Note: the PDK is modified. The flow below ran on IHP SG13G2 with a modified .lib file, in which the cells' delays, pin capacitances and power were randomly rescaled. The results are therefore not those of the original IHP SG13G2. The other PDK files (.lef, .gds, wire RC) are unchanged.

**src/rtl/mdu_issue_ctrl_if.sv**
```systemverilog
// Pipeline-side bundle for the MDU issue controller: E/D-stage requests in,
// MDU op code, busy/stall/done, stall-cycle counter and FSM state out.
interface mdu_issue_ctrl_if;
    logic [3:0]  E_i_MduOp;
    logic        E_i_Cancel;
    logic        D_i_MduUse;
    logic [3:0]  o_MduOp;
    logic        o_Busy;
    logic        o_Stall;
    logic        o_Done;
    logic [31:0] o_StallCycles;
    logic        o_DbgState;

    // Handshake: an op is accepted in the cycle it is presented with the
    // controller IDLE and not cancelled; o_MduOp echoes it combinationally that
    // cycle, and o_Stall holds D back until o_Done has committed HI/LO.
    modport master (
        output E_i_MduOp, E_i_Cancel, D_i_MduUse,
        input  o_MduOp, o_Busy, o_Stall, o_Done, o_StallCycles, o_DbgState
    );

    modport slave (
        input  E_i_MduOp, E_i_Cancel, D_i_MduUse,
        output o_MduOp, o_Busy, o_Stall, o_Done, o_StallCycles, o_DbgState
    );
endinterface

```
**src/rtl/mdu_issue_ctrl.sv**
```systemverilog
// Issue/sequencing controller for the HI/LO multiply-divide unit.
// Define MDU_PERF_CNT_EN to build the saturating stall-cycle counter.
module mdu_issue_ctrl #(
    parameter int MULT_LAT = 5,
    parameter int DIV_LAT  = 10
) (
    input  logic                clk,
    input  logic                reset,
    mdu_issue_ctrl_if.slave     bus
);
    typedef enum logic {S_IDLE = 1'b0, S_BUSY = 1'b1} state_t;

    localparam logic [3:0] MULT_CNT = 4'(MULT_LAT);
    localparam logic [3:0] DIV_CNT  = 4'(DIV_LAT);

    state_t     r_state;
    state_t     w_next_state;
    logic [3:0] r_cnt;
    logic [3:0] w_next_cnt;
    logic       w_valid_op;
    logic       w_long_op;
    logic       w_issue;

    assign w_valid_op = (bus.E_i_MduOp >= 4'd1) && (bus.E_i_MduOp <= 4'd7);
    assign w_long_op  = (bus.E_i_MduOp >= 4'd1) && (bus.E_i_MduOp <= 4'd4);
    assign w_issue    = (r_state == S_IDLE) && !bus.E_i_Cancel && w_valid_op;

    always_ff @(posedge clk) begin
        if (reset) begin
            r_state <= S_IDLE;
            r_cnt   <= 4'd0;
        end else begin
            r_state <= w_next_state;
            r_cnt   <= w_next_cnt;
        end
    end

    always_comb begin
        w_next_state = r_state;
        w_next_cnt   = r_cnt;
        case (r_state)
            S_IDLE: begin
                // MTHI/MTLO/READ pass straight through without occupying the unit
                if (w_issue && w_long_op) begin
                    w_next_state = S_BUSY;
                    w_next_cnt   = (bus.E_i_MduOp <= 4'd2) ? MULT_CNT : DIV_CNT;
                end
            end
            S_BUSY: begin
                w_next_cnt = r_cnt - 4'd1;
                if (r_cnt == 4'd1) begin
                    w_next_state = S_IDLE;
                end
            end
            default: begin
                w_next_state = S_IDLE;
                w_next_cnt   = 4'd0;
            end
        endcase
    end

    assign bus.o_MduOp    = w_issue ? bus.E_i_MduOp : 4'd0;
    assign bus.o_Busy     = (r_state == S_BUSY);
    assign bus.o_Done     = (r_state == S_BUSY) && (r_cnt == 4'd1);
    // Stall already in the issue cycle so a dependent op never reaches E while busy
    assign bus.o_Stall    = bus.D_i_MduUse &&
                            ((r_state == S_BUSY) || (w_issue && w_long_op));
    assign bus.o_DbgState = r_state;

`ifdef MDU_PERF_CNT_EN
    logic [31:0] r_stall_cycles;

    always_ff @(posedge clk) begin
        if (reset) begin
            r_stall_cycles <= 32'd0;
        end else if (bus.o_Stall && (r_stall_cycles != 32'hFFFF_FFFF)) begin
            r_stall_cycles <= r_stall_cycles + 32'd1;
        end
    end

    assign bus.o_StallCycles = r_stall_cycles;
`else
    assign bus.o_StallCycles = 32'd0;
`endif
endmodule

```
**src/flat_wrapper.sv**
```systemverilog
// flat-port wrapper written by rule: the top's interface ports become plain ports
module mdu_issue_ctrl_flat 
#(
    parameter int MULT_LAT = 5,
    parameter int DIV_LAT  = 10
)
  (clk, reset, bus_E_i_MduOp, bus_E_i_Cancel, bus_D_i_MduUse, bus_o_MduOp, bus_o_Busy, bus_o_Stall, bus_o_Done, bus_o_StallCycles, bus_o_DbgState);
  mdu_issue_ctrl_if bus_i ();
  input  logic clk;
  input  logic reset;
  input wire logic [$bits(bus_i.E_i_MduOp)-1:0] bus_E_i_MduOp;
  input wire logic [$bits(bus_i.E_i_Cancel)-1:0] bus_E_i_Cancel;
  input wire logic [$bits(bus_i.D_i_MduUse)-1:0] bus_D_i_MduUse;
  output wire logic [$bits(bus_i.o_MduOp)-1:0] bus_o_MduOp;
  output wire logic [$bits(bus_i.o_Busy)-1:0] bus_o_Busy;
  output wire logic [$bits(bus_i.o_Stall)-1:0] bus_o_Stall;
  output wire logic [$bits(bus_i.o_Done)-1:0] bus_o_Done;
  output wire logic [$bits(bus_i.o_StallCycles)-1:0] bus_o_StallCycles;
  output wire logic [$bits(bus_i.o_DbgState)-1:0] bus_o_DbgState;
  assign bus_i.E_i_MduOp = bus_E_i_MduOp;
  assign bus_i.E_i_Cancel = bus_E_i_Cancel;
  assign bus_i.D_i_MduUse = bus_D_i_MduUse;
  assign bus_o_MduOp = bus_i.o_MduOp;
  assign bus_o_Busy = bus_i.o_Busy;
  assign bus_o_Stall = bus_i.o_Stall;
  assign bus_o_Done = bus_i.o_Done;
  assign bus_o_StallCycles = bus_i.o_StallCycles;
  assign bus_o_DbgState = bus_i.o_DbgState;
  mdu_issue_ctrl #(.MULT_LAT(MULT_LAT), .DIV_LAT(DIV_LAT)) u_core (.clk(clk), .reset(reset), .bus(bus_i));
endmodule
```
**config.mk**
```make
export PLATFORM = ihp-sg13g2
export DESIGN_NAME = mdu_issue_ctrl_flat
export DESIGN_NICKNAME = d
export VERILOG_FILES = /design/src/rtl/mdu_issue_ctrl_if.sv /design/src/rtl/mdu_issue_ctrl.sv /design/src/flat_wrapper.sv
export SDC_FILE = /design/constraint.sdc
export NUM_CORES = 1
export LEC_CHECK = 0
export BUFFER_PORTS_ARGS = -buffer_cell sg13g2_buf_2
export CAP_MARGIN = 20
export CORE_AREA = 20 20 83 86
export DETAILED_ROUTE_END_ITERATION = 10
export DIE_AREA = 0 0 103 106
export HOLD_SLACK_MARGIN = 0.12
export LIB_FILES = /design/modified/sg13g2_stdcell_typ_1p20V_25C.lib
export PLACE_DENSITY_LB_ADDON = 0.05
export REMOVE_ABC_BUFFERS = 1
export SETUP_SLACK_MARGIN = 0.4
export SYNTH_ARGS = -nofsm -noshare
export SYNTH_HDL_FRONTEND = slang
export SYNTH_SLANG_ARGS = --single-unit
```
**constraint.sdc**
```tcl
create_clock -name clk -period 1 [get_ports clk]
set_clock_uncertainty 0.15 [all_clocks]
set_input_delay 0 -clock clk [delete_from_list [all_inputs] [get_ports clk]]
set_output_delay 0 -clock clk [all_outputs]
set_load 0.01 [all_outputs]
```
**ihp-sg13g2_excerpts/config.mk**
```make
# From ihp-sg13g2/config.mk (excerpt)
# A value set with ?= is a default, which the design's own settings replace.
export DONT_USE_CELLS += \
sg13g2_lgcp_1 \
sg13g2_sighold \
sg13g2_slgcp_1 \
sg13g2_dfrbp_2
export CORE_MARGIN ?= 17.5
export PLACE_DENSITY ?= 0.65
export MIN_ROUTING_LAYER    ?= Metal2
export MAX_ROUTING_LAYER    ?= Metal5
```
**ihp-sg13g2_excerpts/tech.lef**
```lef
# From ihp-sg13g2/lef/sg13g2_tech.lef (excerpt)
LAYER Metal2
  TYPE ROUTING ;
  DIRECTION VERTICAL ;
  PITCH 0.48 ;
  WIDTH 0.20 ;
END Metal2
LAYER Metal3
  TYPE ROUTING ;
  DIRECTION HORIZONTAL ;
  PITCH 0.42 ;
  WIDTH 0.20 ;
END Metal3
LAYER Metal4
  TYPE ROUTING ;
  DIRECTION VERTICAL ;
  PITCH 0.48 ;
  WIDTH 0.20 ;
END Metal4
LAYER Metal5
  TYPE ROUTING ;
  DIRECTION HORIZONTAL ;
  PITCH 0.42 ;
  WIDTH 0.20 ;
END Metal5
# From ihp-sg13g2/lef/sg13g2_stdcell.lef (excerpt)
SITE CoreSite
  CLASS CORE ;
  SIZE 0.48 BY 3.78 ;
END CoreSite
```
**ihp-sg13g2_excerpts/setRC.tcl**
```tcl
# From ihp-sg13g2/setRC.tcl (excerpt)
# Resistance in kohm and capacitance in pF, per um of wire. Final timing uses extracted values instead.
set_layer_rc -layer Metal2 -resistance 2.53519E-03 -capacitance 1.69121E-04
set_layer_rc -layer Metal3 -resistance 1.54329E-03 -capacitance 1.82832E-04
set_layer_rc -layer Metal4 -resistance 6.31424E-04 -capacitance 1.66454E-04
set_layer_rc -layer Metal5 -resistance 6.84051E-04 -capacitance 8.57431E-05
set_wire_rc -signal -resistance 2.07259E-03 -capacitance 1.73072E-04
set_wire_rc -clock -resistance 2.48603E-03 -capacitance 1.44812E-04
```
**ihp-sg13g2_excerpts/modified/cells.lib**
```liberty
/* modified .lib (not the original values) */
/* An excerpt, not the whole library; the values are the modified ones that the flow read. It holds,
   for a selection of cell families, the type with the most instances after synthesis of the first
   run. It also covers part of the worst setup path after synthesis of the first run. Some of that
   path's arcs have their delay table, with only the index points near the path's slews and loads.
   Further tables are examples, with their first few index points only. Everything else is left out.
   */
/* /design/modified/sg13g2_stdcell_typ_1p20V_25C.lib (modified) */
library (sg13g2_stdcell_typ_1p20V_25C) {
  delay_model : table_lookup;
  capacitive_load_unit (1,pf);
  leakage_power_unit : "1pW";
  time_unit : "1ns";
  voltage_unit : "1V";
  nom_voltage : 1.2;
  power_lut_template (POWER_7x7ds1) {
    variable_1 : input_transition_time;
    variable_2 : total_output_net_capacitance;
  }
  lu_table_template (TIMING_DELAY_7x7ds1) {
    variable_1 : input_net_transition;
    variable_2 : total_output_net_capacitance;
  }
  power_lut_template (passive_POWER_7x1ds1) {
    variable_1 : input_transition_time;
  }
  cell (sg13g2_a21oi_1) {
    area : 9.072;
    cell_leakage_power : 52.6594;
    pin (Y) {
      direction : "output";
      function : "!((A1*A2)+B1)";
      max_capacitance : 0.3;
      timing () {
        related_pin : "A1";
        timing_sense : negative_unate;
        timing_type : combinational;
        cell_rise (TIMING_DELAY_7x7ds1) {
          index_1 ("0.0186, 0.0966");
          index_2 ("0.001, 0.0234, 0.039");
          values ( \
            "0.0455029, 0.173342, 0.260674", \
            "0.0704684, 0.204827, 0.29257" \
          );
        }
      }
    }
    pin (A1) {
      direction : "input";
      capacitance : 0.00418935;
      rise_capacitance : 0.00415043;
      fall_capacitance : 0.00422827;
    }
    pin (A2) {
      direction : "input";
      capacitance : 0.00423879;
      rise_capacitance : 0.00430319;
      fall_capacitance : 0.00417439;
    }
    pin (B1) {
      direction : "input";
      capacitance : 0.00400082;
      rise_capacitance : 0.00409883;
      fall_capacitance : 0.00390283;
    }
  }
  cell (sg13g2_and2_1) {
    area : 9.072;
    cell_leakage_power : 85.3182;
    pin (X) {
      direction : "output";
      function : "(A*B)";
      max_capacitance : 0.3;
      internal_power () {
        related_pin : "B";
        rise_power (POWER_7x7ds1) {
          index_1 ("0.0186, 0.0966, 0.174");
          index_2 ("0.001, 0.0234, 0.039");
          values ( \
            "0.00953554, 0.0100267, 0.0100295", \
            "0.0092347, 0.00967434, 0.00979189", \
            "0.00917989, 0.00954637, 0.00958879" \
          );
        }
      }
    }
    pin (A) {
      direction : "input";
      capacitance : 0.00366129;
      rise_capacitance : 0.00366389;
      fall_capacitance : 0.00365867;
    }
    pin (B) {
      direction : "input";
      capacitance : 0.00365201;
      rise_capacitance : 0.00372888;
      fall_capacitance : 0.00357515;
    }
  }
  cell (sg13g2_and3_2) {
    area : 12.7008;
    pin (X) {
      direction : "output";
      function : "(A*B*C)";
      max_capacitance : 0.6;
      timing () {
        related_pin : "A";
        timing_sense : positive_unate;
        timing_type : combinational;
        cell_rise (TIMING_DELAY_7x7ds1) {
          index_1 ("0.0966, 0.174");
          index_2 ("0.001, 0.0468");
          values ( \
            "0.148153, 0.238292", \
            "0.17589, 0.267609" \
          );
        }
      }
    }
    pin (A) {
      direction : "input";
      capacitance : 0.00367842;
      rise_capacitance : 0.00367305;
      fall_capacitance : 0.00368379;
    }
    pin (B) {
      direction : "input";
      capacitance : 0.0036345;
      rise_capacitance : 0.003702;
      fall_capacitance : 0.00356701;
    }
    pin (C) {
      direction : "input";
      capacitance : 0.00364009;
      rise_capacitance : 0.00372378;
      fall_capacitance : 0.0035564;
    }
  }
  cell (sg13g2_buf_1) {
    area : 7.2576;
    cell_leakage_power : 59.5712;
    pin (X) {
      direction : "output";
      function : "A";
      max_capacitance : 0.3;
      timing () {
        related_pin : "A";
        timing_sense : positive_unate;
        timing_type : combinational;
        cell_rise (TIMING_DELAY_7x7ds1) {
          index_1 ("0.0186, 0.0966");
          index_2 ("0.001, 0.0234");
          values ( \
            "0.0422458, 0.0980178", \
            "0.0705282, 0.126844" \
          );
        }
      }
      internal_power () {
        related_pin : "A";
        rise_power (POWER_7x7ds1) {
          index_1 ("0.0186, 0.0966, 0.174");
          index_2 ("0.001, 0.0234, 0.039");
          values ( \
            "0.00634301, 0.00679811, 0.00678642", \
            "0.00604179, 0.00641481, 0.00650006", \
            "0.00608395, 0.0063576, 0.00636717" \
          );
        }
      }
    }
    pin (A) {
      direction : "input";
      capacitance : 0.0026708;
      rise_capacitance : 0.00270542;
      fall_capacitance : 0.00263618;
    }
  }
  cell (sg13g2_dfrbpq_1) {
    area : 48.9888;
    cell_leakage_power : 357.361;
    pin (Q) {
      direction : "output";
      function : "IQ";
      max_capacitance : 0.3;
      timing () {
        related_pin : "CLK";
        timing_sense : non_unate;
        timing_type : rising_edge;
        cell_fall (TIMING_DELAY_7x7ds1) {
          index_1 ("0.0186, 0.0966");
          index_2 ("0.0234, 0.039, 0.0648");
          values ( \
            "0.242577, 0.282728, 0.348996", \
            "0.286349, 0.326659, 0.392893" \
          );
        }
      }
    }
    pin (CLK) {
      direction : "input";
      capacitance : 0.0026035;
      rise_capacitance : 0.00279119;
      fall_capacitance : 0.00238453;
      internal_power () {
        rise_power (passive_POWER_7x1ds1) {
          index_1 ("0.0186, 0.0966");
          values ( \
            "0.0166807, 0.0160974" \
          );
        }
      }
    }
    pin (D) {
      direction : "input";
      capacitance : 0.00133444;
      rise_capacitance : 0.00132496;
      fall_capacitance : 0.00134394;
    }
    pin (RESET_B) {
      direction : "input";
      capacitance : 0.00478146;
      rise_capacitance : 0.00479079;
      fall_capacitance : 0.00477368;
    }
    ff (IQ,IQN) {
      clear : "RESET_B'";
      clocked_on : "CLK";
      next_state : "D";
    }
  }
  cell (sg13g2_inv_1) {
    area : 5.4432;
    cell_leakage_power : 60.4831;
    pin (Y) {
      direction : "output";
      function : "!(A)";
      max_capacitance : 0.3;
      timing () {
        related_pin : "A";
        timing_sense : negative_unate;
        timing_type : combinational;
        cell_rise (TIMING_DELAY_7x7ds1) {
          index_1 ("0.0186, 0.0966");
          index_2 ("0.001, 0.0234");
          values ( \
            "0.0250889, 0.103574", \
            "0.0485967, 0.155402" \
          );
        }
      }
    }
    pin (A) {
      direction : "input";
      capacitance : 0.00410045;
      rise_capacitance : 0.00417446;
      fall_capacitance : 0.00402647;
    }
  }
  cell (sg13g2_mux2_1) {
    area : 18.144;
    cell_leakage_power : 125.633;
    pin (X) {
      direction : "output";
      function : "(!S*A0)+(S*A1)";
      max_capacitance : 0.3;
      timing () {
        related_pin : "A0";
        timing_sense : positive_unate;
        timing_type : combinational;
        cell_rise (TIMING_DELAY_7x7ds1) {
          index_1 ("0.0186, 0.0966");
          index_2 ("0.001, 0.0234");
          values ( \
            "0.109645, 0.207655", \
            "0.158932, 0.257404" \
          );
        }
      }
    }
    pin (A0) {
      direction : "input";
      capacitance : 0.00264152;
      rise_capacitance : 0.00268186;
      fall_capacitance : 0.00260118;
    }
    pin (A1) {
      direction : "input";
      capacitance : 0.00274038;
      rise_capacitance : 0.00278056;
      fall_capacitance : 0.0027002;
    }
    pin (S) {
      direction : "input";
      capacitance : 0.00479779;
      rise_capacitance : 0.00484176;
      fall_capacitance : 0.00475383;
    }
  }
  cell (sg13g2_nand3_1) {
    area : 9.072;
    cell_leakage_power : 42.7206;
    pin (Y) {
      direction : "output";
      function : "!(A*B*C)";
      max_capacitance : 0.3;
      timing () {
        related_pin : "A";
        timing_sense : negative_unate;
        timing_type : combinational;
        cell_rise (TIMING_DELAY_7x7ds1) {
          index_1 ("0.0186, 0.0966");
          index_2 ("0.001, 0.0234, 0.039");
          values ( \
            "0.0210073, 0.0732975, 0.108753", \
            "0.0404212, 0.108542, 0.145138" \
          );
        }
      }
    }
    pin (A) {
      direction : "input";
      capacitance : 0.00305256;
      rise_capacitance : 0.00309068;
      fall_capacitance : 0.00301443;
    }
    pin (B) {
      direction : "input";
      capacitance : 0.00319006;
      rise_capacitance : 0.0033018;
      fall_capacitance : 0.00307831;
    }
    pin (C) {
      direction : "input";
      capacitance : 0.00315792;
      rise_capacitance : 0.00328627;
      fall_capacitance : 0.00302958;
    }
  }
  cell (sg13g2_nor2_1) {
    area : 7.2576;
    cell_leakage_power : 48.9249;
    pin (Y) {
      direction : "output";
      function : "!(A+B)";
      max_capacitance : 0.3;
    }
    pin (A) {
      direction : "input";
      capacitance : 0.00370963;
      rise_capacitance : 0.00367486;
      fall_capacitance : 0.0037444;
    }
    pin (B) {
      direction : "input";
      capacitance : 0.00356125;
      rise_capacitance : 0.00365118;
      fall_capacitance : 0.00347131;
    }
  }
  cell (sg13g2_nor3_2) {
    area : 16.3296;
    pin (Y) {
      direction : "output";
      function : "!(A+B+C)";
      max_capacitance : 0.6;
      timing () {
        related_pin : "B";
        timing_sense : negative_unate;
        timing_type : combinational;
        cell_rise (TIMING_DELAY_7x7ds1) {
          index_1 ("0.0186, 0.0966, 0.174");
          index_2 ("0.001, 0.0468, 0.078");
          values ( \
            "0.0491701, 0.20474, 0.30905", \
            "0.0678251, 0.226851, 0.331573", \
            "0.0788918, 0.246753, 0.351675" \
          );
        }
      }
    }
    pin (A) {
      direction : "input";
      capacitance : 0.00702682;
      rise_capacitance : 0.00694657;
      fall_capacitance : 0.00710707;
    }
    pin (B) {
      direction : "input";
      capacitance : 0.0070172;
      rise_capacitance : 0.00701518;
      fall_capacitance : 0.0070192;
    }
    pin (C) {
      direction : "input";
      capacitance : 0.00679766;
      rise_capacitance : 0.00700664;
      fall_capacitance : 0.00658866;
    }
  }
  cell (sg13g2_nor4_1) {
    area : 10.8864;
    pin (Y) {
      direction : "output";
      function : "!(A+B+C+D)";
      max_capacitance : 0.3;
      timing () {
        related_pin : "D";
        timing_sense : negative_unate;
        timing_type : combinational;
        cell_rise (TIMING_DELAY_7x7ds1) {
          index_1 ("0.0186, 0.0966, 0.174");
          index_2 ("0.001, 0.0234");
          values ( \
            "0.0541746, 0.25892", \
            "0.0727627, 0.278282", \
            "0.0872001, 0.298879" \
          );
        }
      }
    }
    pin (A) {
      direction : "input";
      capacitance : 0.00364383;
      rise_capacitance : 0.00360193;
      fall_capacitance : 0.00368573;
    }
    pin (B) {
      direction : "input";
      capacitance : 0.00366366;
      rise_capacitance : 0.00365252;
      fall_capacitance : 0.00367479;
    }
    pin (C) {
      direction : "input";
      capacitance : 0.00362624;
      rise_capacitance : 0.00364313;
      fall_capacitance : 0.00360935;
    }
    pin (D) {
      direction : "input";
      capacitance : 0.00345576;
      rise_capacitance : 0.00356784;
      fall_capacitance : 0.00334369;
    }
  }
  cell (sg13g2_o21ai_1) {
    area : 9.072;
    cell_leakage_power : 87.3816;
    pin (Y) {
      direction : "output";
      function : "!((A1+A2)*B1)";
      max_capacitance : 0.3;
      timing () {
        related_pin : "A1";
        timing_sense : negative_unate;
        timing_type : combinational;
        cell_rise (TIMING_DELAY_7x7ds1) {
          index_1 ("0.0186, 0.0966");
          index_2 ("0.001, 0.0234");
          values ( \
            "0.0882308, 0.295188", \
            "0.12586, 0.337962" \
          );
        }
      }
    }
    pin (A1) {
      direction : "input";
      capacitance : 0.00360756;
      rise_capacitance : 0.00370667;
      fall_capacitance : 0.00350844;
    }
    pin (A2) {
      direction : "input";
      capacitance : 0.00357444;
      rise_capacitance : 0.00377447;
      fall_capacitance : 0.00337442;
    }
    pin (B1) {
      direction : "input";
      capacitance : 0.0034343;
      rise_capacitance : 0.00353059;
      fall_capacitance : 0.00333801;
    }
  }
  cell (sg13g2_or3_1) {
    area : 12.7008;
    cell_leakage_power : 92.6615;
    pin (X) {
      direction : "output";
      function : "(A+B+C)";
      max_capacitance : 0.3;
      timing () {
        related_pin : "A";
        timing_sense : positive_unate;
        timing_type : combinational;
        cell_rise (TIMING_DELAY_7x7ds1) {
          index_1 ("0.0186, 0.0966");
          index_2 ("0.001, 0.0234, 0.039");
          values ( \
            "0.0477717, 0.0978258, 0.130171", \
            "0.0780271, 0.128373, 0.160689" \
          );
        }
      }
    }
    pin (A) {
      direction : "input";
      capacitance : 0.00262017;
      rise_capacitance : 0.00263086;
      fall_capacitance : 0.0026095;
    }
    pin (B) {
      direction : "input";
      capacitance : 0.00255291;
      rise_capacitance : 0.00259002;
      fall_capacitance : 0.00251579;
    }
    pin (C) {
      direction : "input";
      capacitance : 0.00242711;
      rise_capacitance : 0.00252438;
      fall_capacitance : 0.00232985;
    }
  }
  cell (sg13g2_tiehi) {
    area : 7.2576;
    cell_leakage_power : 33.6783;
    pin (L_HI) {
      direction : "output";
      function : "1";
    }
  }
}
```
The following results are with the modified .lib, not the original.
== Use of the excerpt's cells after synthesis of the first run ==
{| class="wikitable"
|+ Cells by type
! cell !! number !! area of all instances (um2)
|-
| buf_1 || 34 || 246.8
|-
| and2_1 || 7 || 63.5
|-
| dfrbpq_1 || 5 || 244.9
|-
| nor2_1 || 5 || 36.3
|-
| a21oi_1 || 4 || 36.3
|-
| nor4_1 || 3 || 32.7
|-
| nand3_1 || 3 || 27.2
|-
| o21ai_1 || 2 || 18.1
|-
| inv_1 || 2 || 10.9
|-
| mux2_1 || 1 || 18.1
|-
| nor3_2 || 1 || 16.3
|-
| and3_2 || 1 || 12.7
|-
| or3_1 || 1 || 12.7
|-
| tiehi || 1 || 7.3
|-
| types not in the excerpt (6) || 7 || 70.8
|-
| total || 77 || 854.6
|}

== Cell delays on the worst setup path before layout of the first run ==
OpenSTA, ideal clock, no wires.

* Path type: register to register
* Clock arrival at the launching flip-flop: 0.0000 ns

{| class="wikitable"
|+ Arcs
! cell !! arc !! edge in and out !! input transition (ns) !! output load (pF) !! cell delay (ns)
|-
| dfrbpq_1 || CLK -> Q || rise -> fall || 0.0000 || 0.0405 || 0.2760
|-
| nor3_2 || B -> Y || fall -> rise || 0.1502 || 0.0298 || 0.1795
|-
| and3_2 || A -> X || rise -> rise || 0.1717 || 0.0152 || 0.2034
|-
| nor3_1 || B -> Y || rise -> fall || 0.0613 || 0.0033 || 0.0373
|-
| nor4_1 || D -> Y || fall -> rise || 0.0289 || 0.0013 || 0.0596
|}

* Arrival time: 0.7559 ns
* Data required time: 0.6984 ns
* Path slack: -0.0575 ns

The following results are with the modified .lib, not the original.
==> results.yml, run 1 <==
timing:
  fmax_ghz: 1.03
  tightest_slew_ps: 158
  setup_violations: 0
  holdWs_ps: -129
  post-route-period-util_pct: 97.3
  finalMaxSlewViolations: 0
  drv_fanout: 0
  fin_crit_ps: 973
  final.setup.worst_slack_ps: 27.3
  finalHoldViolations: 5
  max-slew-margin-rel_pct: 93.7
  grt_setup_unrepaired: "yes"
synth:
  yosysSeqAreaShare_pct: 28.7
  synth_cell_types: 20
  synth_flop_cell: "dfrbpq_1"
  synth_area_per_cell_um2: 11.1
  yosys_warnings: 1
  syn_inst: 77
  netlist_area_um2: 855
  ys_seq_elements: 5
setup_path:
  reg2reg_to: "u_core.r_cnt[3]$_SDFFE_PP0P_"
  arrival_ps: 820
  timing.rr.start: "u_core.bus.o_Busy$_SDFF_PP0_"
  worst-setup-path-type: "flip-flop to flip-flop"
  crit_path_top_delay_cell: "dfrbpq_2"
  crit_path_max_fanout: 6
  rr_worst_depth: 6
  crit_required_ps: 850
  cpPeakStageDelay_ps: 220
  startpoint_type: "flip-flop"
  end_kind: "flip-flop"
  path_cells: "buf_2 > buf_8 > nor2b_1 > a21oi_1 > a221oi_1 > nor2_1"
  r2r_setup_slack_ps: 30
  critPathCapture: "u_core.r_cnt[3]$_SDFFE_PP0P_"
  crit_path_start: "u_core.bus.o_Busy$_SDFF_PP0_"
layout:
  layout_common_cells: "tielo (33), buf_2 (19), and2_1 (6), buf_1 (6), tiehi (5)"
  antenna_cells: 0
  drive_gt1_share_pct: 29.6
  final_common_cell: "tielo"
  finalNonFillerCells: 108
  postLayoutCellArea_um2: 1220
  area_delta_synth_final_pct: 42.9
  fin_nets: 117
route:
  first_pass_iters: 4
  drc: 0
  drt_iter0_markers: 15
  wl_metal4_um: 56
  postRouteAntennaNets: 0
  vias: 436
  dr_wl_metal3_um: 951
  routed_wl_mm: 2.31
  wl_per_cell_um: 21.4
  vias_per_cell: 4.04
  metal2_length_mm: 1.30
placement:
  dp_hpwl_mm: 1.96
  detailed_place.area_um2: 1020
  dp_cells: 96
  routabilityCongestion: 0.534
  dp_slack_ps: 27.1
  port_buffers: 14
floorplanning:
  start_util_pct: 22.6
  die_h_um: 106
  die_w_um: 103
  io_pins: 48
  taps: 0
  dieArea_um2: 10900
  coreArea_um2: 3770
  rows: 16
grt:
  antenna_found_initial: 0
  grt_pass1_vias: 439
  grt_overflow: 0
  grt_use_total_pct: 3.02
  grt_max_degree: 9
  grt_pass1_wl_mm: 3.33
run_status:
  violations: "hold timing"
  status: "complete, but fails checks"
power_and_ir_drop:
  power_density_nw_per_um2: 613
  ir_drop_mv: 2.05
  p_leak_nw: 94.0
  power.total_mw: 0.748
clocking:
  cts.sinks: 5
  cts_tree: "built"
  cts_inserted_buffers: 3
  cts_buffer_depth: 2
  root_buffer: "buf_2"
  clk_latency_ps: 130
  cts.clk_slew.worst_paths_ps: 40
  cts_htree_levels: 1
min_path:
  hold_class: "primary input to flip-flop"
run:
  drv_cap: 0
synth_stat cells (2+ instances only):
library cell	n	area, um^2
o21ai_1	2	18.1
inv_1	2	10.9
dfrbpq_1	5	245
nor2_1	5	36.3
a21oi_1	4	36.3
buf_1	34	247
nor3_1	2	18.1
and2_1	7	63.5
nand3_1	3	27.2
nor4_1	3	32.7
how the worst min path moves through the flow:
stage,startpoint,end,cells after the start
6_report,reset,u_core.bus.o_Busy$_SDFF_PP0_,2
5_1_grt,reset,u_core.bus.o_Busy$_SDFF_PP0_,2
3_3_place_gp,reset,u_core.bus.o_Busy$_SDFF_PP0_,2
2_1_floorplan,reset,u_core.bus.o_Busy$_SDFF_PP0_,1
3_5_place_dp,reset,u_core.bus.o_Busy$_SDFF_PP0_,2
4_1_cts,reset,u_core.bus.o_Busy$_SDFF_PP0_,2
registers in the layout, summed over array words and instances, names as in the netlist:
register	cells
u_core.bus.o_Busy	1
u_core.r_cnt	4
metal layers:
layer | track usage (%) | part of all wire (%)
Metal2 | 8.69 | 56
Metal3 | 4.08 | 41
Metal4 | 0 | 2.4
Metal5 | 0 | 0
critical path, delay by kind of cell (launching register included):
| family | cells | cell delay, ps |
|---|---|---|
| buffers and inverters | 2 | 130 |
| AND/OR/NAND/NOR | 2 | 120 |
| AO/OA/AOI/OAI | 2 | 220 |
| flip-flops | 1 | 220 |
final cells by class:
type                            instances  area (um^2)
Fill cell                             273         2550
Multi-Input combinational cell         34          377
Timing Repair Buffer                   25          276
Tie cell                               38          276
Sequential cell                         5          247
Clock buffer                            4         34.5
Inverter                                2         10.9
cell families (layout without fill, tap and decap cells):
| family | Yosys count | count (layout) | synth area share, % |
|---|---|---|---|
| buffers and inverters | 36 | 31 | 30.1 |
| and+or+nand+nor | 26 | 26 | 29.3 |
| AOI/OAI and AO/OA | 7 | 7 | 8.07 |
| DFF | 5 | 5 | 28.7 |
| other | 2 | 38 | 1.70 |
| muxes | 1 | 1 | 2.12 |
power breakdown:
| part | switching [mW] | total, mW | internal (mW) |
|---|---|---|---|
| combinational | 0.0861 | 0.158 | 0.0720 |
| clock | 0.0565 | 0.135 | 0.0779 |
| sequential | 0.0126 | 0.455 | 0.443 |
stage by stage:
step | setup TNS (ps) | utilization, %
2_1_floorplan | -292 | -
3_3_place_gp | 0 | 27.0
3_5_place_dp | 0 | 27.0
4_1_cts | 0 | 28.7
5_1_grt | -66.2 | 32.4
6_report | 0 | 32.4
what timing repair did:
| action | CTS | global route |
|---|---|---|
| endpoints found under the hold margin | 9 | 9 |
| pin swaps | 2 | 2 |
| setup endpoints to repair | 12 | 12 |
| setup buffers | 3 | 5 |
| gates resized for setup | 2 | 13 |
(Power assumes the default switching activity.)
==> run 2: changes to the inputs <==
==> constraint.sdc (replaced) <==
create_clock -name clk -period 1 [get_ports clk]
set_clock_uncertainty 0.15 [all_clocks]
set_input_delay 0.05 -clock clk [delete_from_list [all_inputs] [get_ports clk]]
set_output_delay 0.05 -clock clk [all_outputs]
set_load 0.01 [all_outputs]
The following results are with the modified .lib, not the original.
==> results.yml, run 2 (synthesis results as in run 1) <==
timing:
  max-slew-margin-rel_pct: 94.0
  finalMaxSlewViolations: 0
  holdWs_ps: -79.4
  grt_setup_unrepaired: "yes"
  fin_crit_ps: 986
  final.setup.worst_slack_ps: 13.7
  post-route-period-util_pct: 98.6
  tightest_slew_ps: 151
  finalHoldViolations: 5
  drv_fanout: 0
  fmax_ghz: 1.01
  setup_violations: 0
setup_path:
  cpPeakStageDelay_ps: 220
  crit_path_top_delay_cell: "dfrbpq_2"
  worst-setup-path-type: "flip-flop to flip-flop"
  arrival_ps: 810
  crit_path_max_fanout: 3
  timing.rr.start: "u_core.bus.o_Busy$_SDFF_PP0_"
  crit_required_ps: 830
  path_cells: "nor3_2 > and3_2 > buf_1 > buf_8 > nor3_1 > nor4_2"
  r2r_setup_slack_ps: 10
  path_buf_inv: 2
  end_kind: "flip-flop"
  cp_top_family: "simple AND/OR/NAND/NOR gates"
  rr_worst_depth: 6
  startpoint_type: "flip-flop"
  reg2reg_to: "u_core.r_cnt[0]$_SDFFE_PP0P_"
  crit_path_start: "u_core.bus.o_Busy$_SDFF_PP0_"
floorplanning:
  coreArea_um2: 3770
  rows: 16
  dieArea_um2: 10900
  die_h_um: 106
  start_util_pct: 22.6
  die_w_um: 103
  taps: 0
  io_pins: 48
placement:
  routabilityCongestion: 0.521
  dp_hpwl_mm: 1.98
  detailed_place.area_um2: 1020
  dp_cells: 96
  port_buffers: 14
  dp_slack_ps: 14.4
clocking:
  cts.clk_slew.worst_paths_ps: 30
  cts_tree: "built"
  cts_inserted_buffers: 3
  root_buffer: "buf_2"
  cts_htree_levels: 1
  cts.sinks: 5
  clk_latency_ps: 120
  cts_buffer_depth: 2
power_and_ir_drop:
  p_sw_mw: 0.159
  power.total_mw: 0.746
  power_density_nw_per_um2: 615
  p_leak_nw: 93.3
  pwr-share-comb_pct: 20.7
  seq_power_share_pct: 60.9
  cell_internal_pwr_mw: 0.587
  ir_drop_mv: 3.49
  clkPwrFrac_pct: 18.4
  swShare_pct: 21.3
layout:
  fillers: 280
  top_register: "u_core.r_cnt"
  drive_gt1_share_pct: 29.1
  fin_nets: 119
  layout_common_cells: "tielo (33), buf_2 (20), buf_1 (8)"
  postLayoutCellArea_um2: 1210
  finalNonFillerCells: 110
  area_delta_synth_final_pct: 41.8
  final_common_cell: "tielo"
  antenna_cells: 0
  largest_register_ffs: 4
min_path:
  min_from: "reset"
  hold_class: "primary input to flip-flop"
  min_to: "u_core.r_cnt[3]$_SDFFE_PP0P_"
  hold_depth: 2
route:
  postRouteAntennaNets: 0
  first_pass_iters: 3
  routed_wl_mm: 2.38
  wl_per_cell_um: 21.6
  vias_per_cell: 3.95
  drt_iter0_markers: 9
  drc: 0
  vias: 435
grt:
  grt_pass1_vias: 418
  grt_pass1_wl_mm: 3.32
  grt_use_total_pct: 3.03
  grt_max_degree: 9
  grt_overflow: 0
  antenna_found_initial: 0
run_status:
  status: "complete, but fails checks"
  violations: "hold timing"
run:
  drv_cap: 0
run 2: what timing repair did:
action                                  in CTS  in global routing
setup buffers                                3                  7
pin swaps                                    3                  4
endpoints found under the hold margin        5                  5
gates resized for setup                      3                 12
endpoints found under the setup margin      12                 12
run 2: stage by stage:
step | util [%] | hold slack, ps | setup TNS, ps
detailed placement | 27.0 | 51.9 | 0
floorplan | - | -44.4 | -342
global placement | 27.0 | 56.8 | 0
finish | 32.1 | -79.4 | 0
CTS | 28.8 | -85.3 | 0
global route | 32.1 | -85.5 | -212
run 2: layer usage:
layer,vias up,global-route usage [%],routed length (um)
Metal4,0,0,0
Metal3,0,4.58,1030
Metal2,185,8.09,1350
Metal5,-,0,0
Metal1,250,-,-
run 2: worst max-delay path by stage:
stage | to | slack, ps | cells past startpoint
4_1_cts | bus_o_Stall | 1 | 5
2_1_floorplan | u_core.r_cnt[0]$_SDFFE_PP0P_ | -80 | 4
3_5_place_dp | u_core.r_cnt[3]$_SDFFE_PP0P_ | 10 | 5
3_3_place_gp | u_core.r_cnt[3]$_SDFFE_PP0P_ | 5 | 5
6_report | u_core.r_cnt[0]$_SDFFE_PP0P_ | 10 | 6
5_1_grt | bus_o_Stall | -60 | 5
run 2: power by group through the flow:
stage / combinational, mW / sequential, mW / clock, mW
2_1_floorplan: 0.0749 / 0.457 / 0
3_3_place_gp: 0.118 / 0.457 / 0
3_5_place_dp: 0.116 / 0.456 / 0
4_1_cts: 0.121 / 0.453 / 0.141
5_1_grt: 0.173 / 0.455 / 0.155
6_report: 0.155 / 0.454 / 0.137
run 2: final cells by class:
class / count / area [um^2] / share of cell area [%]
timing repair buffer: 27 / 276 / 22.8
sequential: 5 / 247 / 20.4
multi-input combinational: 34 / 368 / 30.4
clock buffer: 4 / 34.5 / 2.84
tie: 38 / 276 / 22.8
inverter: 2 / 10.9 / 0.898
==> run 3: changes to the inputs <==
--- a/config.mk
+++ b/config.mk
@@ -5,11 +5,11 @@
 export SDC_FILE = /design/constraint.sdc
 export NUM_CORES = 1
 export LEC_CHECK = 0
-export BUFFER_PORTS_ARGS = -buffer_cell sg13g2_buf_2
 export CAP_MARGIN = 20
 export CORE_AREA = 20 20 83 86
 export DETAILED_ROUTE_END_ITERATION = 10
 export DIE_AREA = 0 0 103 106
+export DONT_BUFFER_PORTS = 1
 export HOLD_SLACK_MARGIN = 0.12
 export LIB_FILES = /design/modified/sg13g2_stdcell_typ_1p20V_25C.lib
 export PLACE_DENSITY_LB_ADDON = 0.05
The following results are with the modified .lib, not the original.
==> results.yml, run 3 (synthesis results as in run 1) <==
run_status:
  status: "complete, but fails checks"
  violations: "hold timing"
grt:
  grt_pass1_wl_mm: 3.32
  grt_use_total_pct: 3.04
  antenna_found_initial: 0
  grt_pass1_vias: 424
  grt_max_degree: 7
  grt_overflow: 0
layout:
  antenna_cells: 0
  top_register: "u_core.r_cnt"
  largest_register_ffs: 4
  fillers: 280
  layout_common_cells: "tielo (33), buf_2 (6), nor2_1 (5), buf_1 (5), tiehi (5)"
  area_delta_synth_final_pct: 20.8
  fin_nets: 101
  drive_gt1_share_pct: 18.5
  postLayoutCellArea_um2: 1030
  final_common_cell: "tielo"
route:
  postRouteAntennaNets: 0
  vias_per_cell: 4.04
  vias: 372
  wl_per_cell_um: 24.6
  metal2_length_mm: 1.30
  dr_wl_metal3_um: 956
  drc: 0
  wl_metal4_um: 10
  routed_wl_mm: 2.26
  drt_iter0_markers: 15
  first_pass_iters: 2
setup_path:
  worst-setup-path-type: "flip-flop to flip-flop"
  r2r_setup_slack_ps: 10
  arrival_ps: 810
  end_kind: "flip-flop"
  timing.rr.start: "u_core.bus.o_Busy$_SDFF_PP0_"
  crit_required_ps: 820
  reg2reg_to: "u_core.r_cnt[2]$_SDFFE_PP0P_"
  rr_worst_depth: 5
  crit_path_max_fanout: 3
  startpoint_type: "flip-flop"
min_path:
  hold_depth: 1
  hold_class: "primary input to flip-flop"
  min_to: "u_core.r_cnt[1]$_SDFFE_PP0P_"
  min_from: "reset"
timing:
  fmax_ghz: 1.01
  holdWs_ps: -169
  tightest_slew_ps: 192
  max-slew-margin-rel_pct: 92.3
  grt_setup_unrepaired: "yes"
  finalMaxSlewViolations: 0
  setup_violations: 0
  final.setup.worst_slack_ps: 10.0
  drv_fanout: 0
  setup_tns_ps: 0
  finalHoldViolations: 5
  fin_crit_ps: 990
  post-route-period-util_pct: 99.0
floorplanning:
  start_util_pct: 22.6
  io_pins: 48
  die_h_um: 106
  die_w_um: 103
  dieArea_um2: 10900
  rows: 16
  taps: 0
  coreArea_um2: 3770
placement:
  dp_slack_ps: 33.3
  detailed_place.area_um2: 898
  port_buffers: 0
  routabilityCongestion: 0.528
clocking:
  cts.sinks: 5
  root_buffer: "buf_2"
  clk_latency_ps: 120
  cts_tree: "built"
  cts_htree_levels: 1
  cts_inserted_buffers: 3
  cts_buffer_depth: 2
  cts.clk_slew.worst_paths_ps: 40
power_and_ir_drop:
  ir_drop_mv: 2.86
  p_leak_nw: 99.1
  power_density_nw_per_um2: 688
  power.total_mw: 0.710
run:
  drv_cap: 0
==> run 3: cell types whose count changed in the layout (fill, tap and decap cells not counted), sizes merged <==
cell  before  now
buf       31   13
==> run 3: report_power, final <==
part,internal [mW],total (mW),switching [mW]
clock,0.0779,0.133,0.0546
combinational,0.0464,0.125,0.0784
sequential,0.444,0.453,0.00873
==> run 3: metal layers <==
metal | share of wire [%] | global-route usage [%] | vias to the layer above
Metal3 | 42 | 4.48 | 2
Metal1 | - | - | 216
Metal4 | 0.44 | 0 | 0
Metal2 | 57 | 8.28 | 154
Metal5 | 0 | 0 | -
==> run 3: cell type report <==
class                   count  area (um^2)  area share, %
flip-flops and latches      5          249           24.1
inverters                   2         10.9           1.05
tie cells                  38          276           26.7
clock buffers               4         34.5           3.34
multi-input cells          34          359           34.8
repair buffers              9          103           10.0
==> run 3: per-stage QoR <==
step                utilization (%)  cells
global placement               23.8     83
detailed placement             23.8     83
global route                   27.4     92
finish                         27.4     92
floorplan                         -     79
CTS                            26.1     91
==> run 3: critical path, cell delays in order, from the launching register on <==
cell	delay, ps
dfrbpq_2	230
nor3_2	80
and3_2	170
buf_2	80
nor3_1	30
nor4_1	90
==> run 3: how the worst max path moves through the flow <==
stage	startpoint	endpoint	slack (ps)	cells after the start
3_5_place_dp	u_core.bus.o_Busy$_SDFF_PP0_	u_core.r_cnt[2]$_SDFFE_PP0P_	30	4
5_1_grt	u_core.bus.o_Busy$_SDFF_PP0_	bus_o_Stall	-30	4
3_3_place_gp	u_core.bus.o_Busy$_SDFF_PP0_	u_core.r_cnt[2]$_SDFFE_PP0P_	30	4
6_report	u_core.bus.o_Busy$_SDFF_PP0_	u_core.r_cnt[2]$_SDFFE_PP0P_	10	5
4_1_cts	u_core.bus.o_Busy$_SDFF_PP0_	u_core.r_cnt[0]$_SDFFE_PP0P_	-2	5
2_1_floorplan	u_core.bus.o_Busy$_SDFF_PP0_	u_core.r_cnt[0]$_SDFFE_PP0P_	-80	4
==> run 3: what timing repair did <==
item	in CTS	in global routing
setup endpoints to repair	12	12
gates cloned	0	0
endpoints found under the hold margin	9	9
pin swaps	4	3
gates resized for setup	5	8
setup buffers	4	1
